<file path="src/rtl/pool_frame_ctrl.sv">
// pool_frame_ctrl: sequences one pooling frame between the conv engine and
// the linear stage, driving the 2x2 max-pool bank's in_vld/cnt pair.
//
// Ports:
//   clk, rst_n           clock, asynchronous active-low reset
//   start                single-cycle frame request, honoured only in IDLE
//   abort                synchronous cancel, highest priority
//   src_vld / src_rdy    conv beat handshake (upstream)
//   pool_vld / pool_cnt  pool bank in_vld and beat index
//   res_vld / res_rdy    pooled vector handshake (downstream)
//   busy                 controller not idle
//   done                 one-cycle pulse on the result handshake
//   frm_cnt              completed-frame counter, wraps

module pool_frame_ctrl #(
    parameter int CNT_MAX = 68,
    parameter int CNT_W   = 7,
    parameter int FRM_W   = 16
) (
    input  logic             clk,
    input  logic             rst_n,
    input  logic             start,
    input  logic             abort,
    input  logic             src_vld,
    output logic             src_rdy,
    output logic             pool_vld,
    output logic [CNT_W-1:0] pool_cnt,
    output logic             res_vld,
    input  logic             res_rdy,
    output logic             busy,
    output logic             done,
    output logic [FRM_W-1:0] frm_cnt
);

    typedef enum logic [1:0] {
        IDLE = 2'd0,
        RUN  = 2'd1,
        HOLD = 2'd2
    } state_t;

    state_t             state_q, state_d;
    logic [CNT_W-1:0]   cnt_q, cnt_d;
    logic [FRM_W-1:0]   frm_q, frm_d;

    logic               in_run;
    logic               in_hold;
    logic               accept;
    logic               last_beat;
    logic               res_hs;

    assign in_run    = (state_q == RUN);
    assign in_hold   = (state_q == HOLD);

    // abort masks the beat in the same cycle so it is never counted
    assign accept    = in_run & src_vld & ~abort;
    assign last_beat = (cnt_q == CNT_W'(CNT_MAX));

    // done is the handshake itself, so it fires while state is still HOLD;
    // a start in that cycle therefore falls into HOLD and is dropped
    assign res_hs    = in_hold & res_rdy & ~abort;

    always_ff @(posedge clk or negedge rst_n) begin
        if (!rst_n) begin
            state_q <= IDLE;
            cnt_q   <= '0;
            frm_q   <= '0;
        end else begin
            state_q <= state_d;
            cnt_q   <= cnt_d;
            frm_q   <= frm_d;
        end
    end

    always_comb begin
        state_d = state_q;
        cnt_d   = cnt_q;
        frm_d   = frm_q;
        if (abort) begin
            state_d = IDLE;
            cnt_d   = '0;
        end else begin
            unique case (state_q)
                IDLE: begin
                    if (start) begin
                        state_d = RUN;
                        cnt_d   = '0;
                    end
                end
                RUN: begin
                    if (accept) begin
                        if (last_beat) begin
                            state_d = HOLD;
                            cnt_d   = '0;
                        end else begin
                            cnt_d   = cnt_q + CNT_W'(1);
                        end
                    end
                end
                HOLD: begin
                    if (res_rdy) begin
                        state_d = IDLE;
                        frm_d   = frm_q + FRM_W'(1);
                    end
                end
                default: begin
                    state_d = IDLE;
                    cnt_d   = '0;
                end
            endcase
        end
    end

    assign src_rdy  = in_run & ~abort;
    assign pool_vld = accept;
    assign pool_cnt = cnt_q;
    assign res_vld  = in_hold;
    assign busy     = (state_q != IDLE);
    assign done     = res_hs;
    assign frm_cnt  = frm_q;

endmodule

</file>
<file path="config.mk">
export PLATFORM = asap7
export DESIGN_NAME = pool_frame_ctrl
export DESIGN_NICKNAME = d
export VERILOG_FILES = /design/src/rtl/pool_frame_ctrl.sv
export SDC_FILE = /design/constraint.sdc
export NUM_CORES = 1
export LEC_CHECK = 0
export BUFFER_PORTS_ARGS = -buffer_cell BUFx2_ASAP7_75t_R
export CORE_MARGIN = 1.2
export CORE_UTILIZATION = 52
export CORNER = TC
export DETAILED_ROUTE_END_ITERATION = 10
export PLACE_DENSITY = 0.78
export RECOVER_POWER = 50
export SYNTH_ARGS = -nofsm -noshare
export SYNTH_HDL_FRONTEND = slang
export SYNTH_SLANG_ARGS = --single-unit
</file>
<file path="constraint.sdc">
# times in ps, capacitances in fF
create_clock -name clk -period 440 [get_ports clk]
set_input_delay 110 -clock clk [delete_from_list [all_inputs] [get_ports clk]]
set_output_delay 110 -clock clk [all_outputs]
set_load 3 [all_outputs]
</file>
<file path="asap7_excerpts/config.mk">
# Excerpt of asap7/config.mk
# The design's config.mk overrides what is set with ?=.
export DONT_USE_CELLS          = *x1p*_ASAP7* *xp*_ASAP7*
export DONT_USE_CELLS          += SDF* ICG*
export PLACE_DENSITY ?= 0.60
export MIN_ROUTING_LAYER       ?= M2
export MIN_CLK_ROUTING_LAYER   ?= M4
export MAX_ROUTING_LAYER       ?= M7
</file>
<file path="asap7_excerpts/tech.lef">
# Excerpt of asap7/lef/asap7_tech_1x_201209.lef
LAYER M1
  TYPE ROUTING ;
  DIRECTION VERTICAL ;
  PITCH 0.036 ;
  WIDTH 0.018 ;
END M1
LAYER M2
  TYPE ROUTING ;
  DIRECTION HORIZONTAL ;
  WIDTH 0.018 ;
  PITCH 0.045 0.036 ;
END M2
LAYER M3
  TYPE ROUTING ;
  DIRECTION VERTICAL ;
  PITCH 0.036 ;
  WIDTH 0.018 ;
END M3
LAYER M4
  TYPE ROUTING ;
  DIRECTION HORIZONTAL ;
  PITCH 0.048 ;
  WIDTH 0.024 ;
END M4
LAYER M5
  TYPE ROUTING ;
  DIRECTION VERTICAL ;
  PITCH 0.048 ;
  WIDTH 0.024 ;
END M5
LAYER M6
  TYPE ROUTING ;
  DIRECTION HORIZONTAL ;
  PITCH 0.064 ;
  WIDTH 0.032 ;
END M6
LAYER M7
  TYPE ROUTING ;
  DIRECTION VERTICAL ;
  PITCH 0.064 ;
  WIDTH 0.032 ;
  TYPE ROUTING ;
  DIRECTION VERTICAL ;
END M7
# Excerpt of asap7/lef/asap7sc7p5t_28_R_1x_220121a.lef
SITE asap7sc7p5t
  CLASS CORE ;
  SIZE 0.054 BY 0.270 ;
END asap7sc7p5t
</file>
<file path="asap7_excerpts/setRC.tcl">
# Excerpt of asap7/setRC.tcl
# Resistance in kohm and capacitance in fF, per um of wire. Final timing uses extracted values instead.
set_layer_rc -layer M2 -resistance 4.62311E-02 -capacitance 1.84542E-01
set_layer_rc -layer M3 -resistance 3.63251E-02 -capacitance 1.53955E-01
set_layer_rc -layer M4 -resistance 2.03083E-02 -capacitance 1.89434E-01
set_layer_rc -layer M5 -resistance 1.93005E-02 -capacitance 1.71593E-01
set_layer_rc -layer M6 -resistance 1.18619E-02 -capacitance 1.76146E-01
set_layer_rc -layer M7 -resistance 1.25311E-02 -capacitance 1.47030E-01
set_wire_rc -signal -resistance 3.23151E-02 -capacitance 1.73323E-01
set_wire_rc -clock -resistance 5.13971E-02 -capacitance 1.44549E-01
</file>
<file path="asap7_excerpts/cells.lib">
/* Parts of the Liberty data used for synthesis and timing (excerpt, values as in the source). It
   holds, for a selection of cell families, the type with the most total area after synthesis. Some
   cells of the worst setup path after layout are included. Delay tables are given for some arcs of
   that path, cut to the rows and columns near its slews and loads. All files have the units and
   conditions of the first. Everything else is left out. */
/* asap7/lib/NLDM/asap7sc7p5t_INVBUF_RVT_TT_nldm_220122.lib.gz */
library (asap7sc7p5t_INVBUF_RVT_TT_nldm_211120) {
  delay_model : table_lookup;
  capacitive_load_unit (1,ff);
  leakage_power_unit : "1pW";
  time_unit : "1ps";
  voltage_unit : "1V";
  nom_temperature : 25;
  nom_voltage : 0.7;
  operating_conditions (PVT_0P7V_25C) {
    process : 1;
    temperature : 25;
    voltage : 0.7;
  }
  lu_table_template (delay_template_7x7_x1) {
    variable_1 : input_net_transition;
    variable_2 : total_output_net_capacitance;
  }
  cell (BUFx2_ASAP7_75t_R) {
    area : 0.0729;
    pin (Y) {
      direction : output;
      function : "A";
      max_capacitance : 92.16;
      timing () {
        related_pin : "A";
        timing_sense : positive_unate;
        timing_type : combinational;
        cell_rise (delay_template_7x7_x1) {
          index_1 ("5, 10, 20");
          index_2 ("2.88, 5.76");
          values ( \
            "20.4947, 26.5415", \
            "22.2233, 28.3809", \
            "25.515, 31.5351" \
          );
        }
      }
    }
    pin (A) {
      direction : input;
      capacitance : 0.534279;
    }
  }
  cell (INVx1_ASAP7_75t_R) {
    area : 0.04374;
    leakage_power () {
      value : 51.1588;
    }
    pin (Y) {
      direction : output;
      function : "!A";
      max_capacitance : 46.08;
      timing () {
        related_pin : "A";
        timing_sense : negative_unate;
        timing_type : combinational;
        cell_rise (delay_template_7x7_x1) {
          index_1 ("20, 40, 80");
          index_2 ("1.44, 2.88");
          values ( \
            "15.2686, 21.1646", \
            "20.6986, 28.2361", \
            "28.1233, 38.7407" \
          );
        }
      }
    }
    pin (A) {
      direction : input;
      capacitance : 0.619928;
    }
  }
}
/* asap7/lib/NLDM/asap7sc7p5t_SEQ_RVT_TT_nldm_220123.lib */
library (asap7sc7p5t_SEQ_RVT_TT_nldm_220123) {
  lu_table_template (delay_template_7x7) {
    variable_1 : input_net_transition;
    variable_2 : total_output_net_capacitance;
  }
  cell (DFFASRHQNx1_ASAP7_75t_R) {
    area : 0.37908;
    leakage_power () {
      value : 288.555;
    }
    pin (QN) {
      direction : output;
      function : "IQN";
      max_capacitance : 46.08;
      timing () {
        related_pin : "CLK";
        timing_sense : non_unate;
        timing_type : rising_edge;
        cell_fall (delay_template_7x7) {
          index_1 ("20, 40, 80");
          index_2 ("1.44, 2.88, 5.76, 11.52");
          values ( \
            "63.2169, 72.3062, 85.7377, 107.359", \
            "68.8819, 77.9739, 91.4094, 113.046", \
            "77.1001, 86.1947, 99.6339, 121.274" \
          );
        }
      }
    }
    pin (CLK) {
      direction : input;
      capacitance : 0.462899;
    }
    pin (D) {
      direction : input;
      capacitance : 0.561679;
    }
    pin (RESETN) {
      direction : input;
      capacitance : 0.73979;
    }
    pin (SETN) {
      direction : input;
      capacitance : 1.07945;
    }
    ff (IQN,IQNN) {
      clear : "!SETN";
      clocked_on : "CLK";
      next_state : "!D";
      preset : "!RESETN";
    }
  }
}
/* asap7/lib/NLDM/asap7sc7p5t_SIMPLE_RVT_TT_nldm_211120.lib.gz */
library (asap7sc7p5t_SIMPLE_RVT_TT_nldm_211120) {
  lu_table_template (delay_template_7x7_x1) {
    variable_1 : input_net_transition;
    variable_2 : total_output_net_capacitance;
  }
  cell (AND2x2_ASAP7_75t_R) {
    area : 0.08748;
    leakage_power () {
      value : 149.786;
    }
    pin (Y) {
      direction : output;
      function : "(A * B)";
      max_capacitance : 92.16;
      timing () {
        related_pin : "B";
        timing_sense : positive_unate;
        timing_type : combinational;
        cell_rise (delay_template_7x7_x1) {
          index_1 ("10, 20, 40");
          index_2 ("1.44, 2.88");
          values ( \
            "21.042, 24.6474", \
            "24.0901, 27.6689", \
            "29.1856, 32.8519" \
          );
        }
      }
    }
    pin (A) {
      direction : input;
      capacitance : 0.483326;
    }
    pin (B) {
      direction : input;
      capacitance : 0.526322;
    }
  }
  cell (AND3x1_ASAP7_75t_R) {
    area : 0.08748;
    pin (Y) {
      direction : output;
      function : "(A * B * C)";
      max_capacitance : 46.08;
      timing () {
        related_pin : "C";
        timing_sense : positive_unate;
        timing_type : combinational;
        cell_rise (delay_template_7x7_x1) {
          index_1 ("20, 40, 80");
          index_2 ("0.72, 1.44");
          values ( \
            "26.0358, 29.7683", \
            "28.9377, 32.7618", \
            "33.3822, 37.2865" \
          );
        }
      }
    }
    pin (A) {
      direction : input;
      capacitance : 0.589755;
    }
    pin (B) {
      direction : input;
      capacitance : 0.553015;
    }
    pin (C) {
      direction : input;
      capacitance : 0.55229;
    }
  }
  cell (XNOR2x2_ASAP7_75t_R) {
    area : 0.16038;
    leakage_power () {
      value : 236.537;
    }
    pin (Y) {
      direction : output;
      function : "(A * B) + (!A * !B)";
      max_capacitance : 92.16;
    }
    pin (A) {
      direction : input;
      capacitance : 0.972655;
    }
    pin (B) {
      direction : input;
      capacitance : 0.940348;
    }
  }
}
</file>
======== Use of the excerpt's cells after synthesis ========
cells by type
  library cell                   number  total area (um^2)
  DFFASRHQNx1                    25      9.477
  XNOR2x2                        10      1.604
  INVx1                          30      1.312
  AND2x2                         9       0.787
  AND3x1                         6       0.525
  BUFx2                          2       0.146
  types not in the excerpt (19)  51      5.642
  all cells                      133     19.493

======== Worst setup path after layout, arc by arc ========
Loads are pin plus wire capacitance. Wire resistance can move a delay away from a plain table lookup.
launch
  path kind ............................... flip-flop to output port
  clock arrival at the launching flip-flop .. 48.1 ps
arc by arc
  library cell  arc        edge in and out  input wire delay (ps)  input slew (ps)  load (fF)  cell delay (ps)
  DFFASRHQNx1   CLK -> QN  rise -> fall     0.0                    41.2             4.77       86.7
  INVx1         A -> Y     fall -> rise     0.6                    53.4             2.05       26.7
  AND3x1        C -> Y     rise -> rise     0.2                    31.8             1.23       30.4
  AND2x2        B -> Y     rise -> rise     0.1                    18.2             2.31       25.7
  BUFx2         A -> Y     rise -> rise     0.2                    15.7             3.16       24.5
end of the path
  data arrival time ....................... 243.6 ps
  data required time ...................... 330.0 ps
  setup slack ............................. 86.4 ps

==> flow_summary.yaml <==
power_and_ir_drop:
  vdd_drop_max_v: 0.00187
  p_total_uw: 144
  leakage_nw: 16.2
  powerDensity_nw_per_um2: 5960
clocking:
  insertion_delay_ps: 48
  htreeDepth: 1
  ctsHoldBuffers: 0
  cts_inserted_buffers: 3
  post-cts-setup-buffers: 0
  cts_root_buf: "BUFx2"
  ctsResizeCount: 0
  cts.sink_count: 25
  cts_tree: "built"
  clock_path_buffers: 2
  clkSlewWorstSetupHoldPaths_ps: 41
global_route:
  grt_use_total: 0.0614
  grt_pass1_vias: 1328
  grt_pass1_wl_microns: 572
  overflow: 0
  grt_start_max_net_pins: 26
critical_path:
  path_depth: 4
  endpoint_kind: "output port"
  reg2reg_to: "frm_cnt[15]$_DFFE_PN0P_"
  slowest_stage: "DFFASRHQNx1"
  path_delay_family: "flip-flops"
  crit_start: "state_q[1]$_DFFE_PN0P_"
  cp_max_fo: 7
  r2r_start: "frm_cnt[0]$_DFFE_PN0P_"
  required_ps: 330
  reg2reg_setup_slack_ps: 96
  ff2ff_path_depth: 5
  cp-start-kind: "flip-flop"
  crit_chain: "INVx1 -> AND3x1 -> AND2x2 -> BUFx2"
  slowest_delay_ps: 87
  cp_num_buf_inv: 2
  crit_arrival_ps: 244
  crit_end: "done"
  critPathKind: "reg2out"
timing:
  fmax_mhz: 2830
  hold_viol_final: 0
  finalClockSkew_ps: 4.77
  tightest_slew_ps: 111
  slew_viol_final: 0
  slew_headroom: 0.652
  setup_viol: 0
  rsz0062_at_grt: "false"
  final.min_clock_period_ps: 354
  setup_slack_ps: 86.4
  fin_crit_sh: 0.804
  setup_tns_ps: 0
detailed_routing:
  drtIter0Drc: 9
  wl_m3_microns: 174
  wl_m2_microns: 115
  wl_m4_microns: 40
  drt_wl_total_microns: 342
  drc_errors: 0
  wl_per_cell_microns: 1.46
  vias: 1357
  drt.antenna.violating_nets: 0
  post_drt_via_cell_ratio: 5.77
  dr.pass1.iters: 2
yosys:
  synth_area_leader_cell: "DFFASRHQNx1"
  yosysWarningCount: 1
  yosysTopAreaCellShare: 0.486
  synth_cell_types: 25
  avgSynthCellArea_sq_um: 0.147
  syn-cell-area_sq_um: 19.5
  ys_seq_elements: 25
  synth_area_leaders: "DFFASRHQNx1, XNOR2x2, INVx1"
  syn_inst: 133
  seq_area_frac_synth: 0.486
floorplan:
  dieArea_sq_um: 72.6
  die_height_microns: 8.52
  die_w_microns: 8.52
  design.portCount: 34
  start_util: 0.543
  rows: 22
  core_sq_um: 35.9
cells_and_area:
  area_growth_pct: 24.3
  num-nets-final: 198
  drive_gt1_frac: 0.351
  ff_latch_area_sq_um: 9.48
  fin_util: 0.675
  antennaDiodeCount: 0
  multi_input_area_sq_um: 8.37
  fillCellCount: 217
placement:
  gp_congestion: 0.502
  place_hpwl_microns: 273
  io_buffers: 33
  place_ws_ps: 58.1
status:
  outcome: "complete, no violations"
job:
  maxCapViolations: 0
min_path:
  hold_path.class: "reg2reg"
[worst min path at each step]
stage | startpoint | end | slack [ps] | cells after the start
finish | frm_cnt[15]$_DFFE_PN0P_ | frm_cnt[15]$_DFFE_PN0P_ | 66 | 2
floorplan | frm_cnt[6]$_DFFE_PN0P_ | frm_cnt[6]$_DFFE_PN0P_ | 73 | 2
CTS | frm_cnt[15]$_DFFE_PN0P_ | frm_cnt[15]$_DFFE_PN0P_ | 68 | 2
global route | frm_cnt[15]$_DFFE_PN0P_ | frm_cnt[15]$_DFFE_PN0P_ | 70 | 2
global placement | frm_cnt[15]$_DFFE_PN0P_ | frm_cnt[15]$_DFFE_PN0P_ | 67 | 2
detailed placement | frm_cnt[15]$_DFFE_PN0P_ | frm_cnt[15]$_DFFE_PN0P_ | 69 | 2
[layout by cell type, fill, tap and decap left out]
cell,n
DFFASRHQNx1,25
OAI21x1,4
NAND2x1,1
XNOR2x1,3
AND4x1,2
OR4x1,6
OR3x1,7
AND3x1,6
AO32x1,1
INVx1,30
TIEHIx1,25
NOR3x1,1
AO21x1,5
OA21x2,3
OR2x2,4
OA31x2,1
AO211x2,1
OA211x2,2
BUFx2,37
XNOR2x2,10
OR5x1,4
AND2x2,9
NOR2x1,3
NAND3x1,1
[metrics by stage]
step	hold slack [ps]	instances	instance area, sq um
final	65.7	235	24.2
after global routing	70.2	235	24.2
after CTS	67.6	235	24.2
after detailed placement	69.0	231	23.9
after global placement	66.6	231	23.9
after floorplan	73.4	157	20.5
[flip-flops by register name, indices dropped and copies added, names as in the netlist]
name / count
state_q: 2
pool_cnt: 7
frm_cnt: 16
[area by class of cell]
cell class | instances | area share
Clock buffer | 4 | 0.0120
Inverter | 30 | 0.0542
Multi-Input combinational cell | 74 | 0.345
Sequential cell | 25 | 0.391
Tap cell | 44 | 0.0529
Tie cell | 25 | 0.0451
Timing Repair Buffer | 33 | 0.0993
[worst reg2reg max path: cells and delay by family (launching register included)]
family                    cells  stage delay, ps
xor gates and xnor gates      1              15
and+or+nand+nor               4             238
DFF                           1              74
[where the power goes]
group,internal (mW),switching [mW]
Sequential,0.0571,0.00816
Combinational,0.0235,0.0270
Clock,0.00932,0.0193
Total,0.0899,0.0545
[kinds of logic after synthesis]
family	synth area share
DFF	0.486
xor gates and xnor gates	0.109
buffers and inverters	0.0823
and+or+nand+nor	0.217
AOI/OAI and AO/OA	0.103
other	0.00224
[per-layer routing]
metal  part of all wire  vias to the layer above  global-route usage
M7                    0                        -                   0
M5                0.035                        0              0.0153
M2                 0.34                      740               0.121
M1                    -                      517                   -
M4                 0.12                       15              0.0258
M3                 0.51                       85               0.135
M6                    0                        0                   0
[cell usage after synthesis (all sizes together)]
library cell,count
NOR3,1
OR4,6
OR2,4
NOR2,3
TIEHI,1
OA31,1
BUF,3
OA21,3
OAI21,4
AND2,9
AO211,1
AND4,2
NAND3,1
OR5,4
NAND2,1
AO21,5
DFFASRHQN,25
AND3,6
INV,30
XNOR2,13
AO32,1
OA211,2
OR3,7
Power figures use the tool's default switching activity.
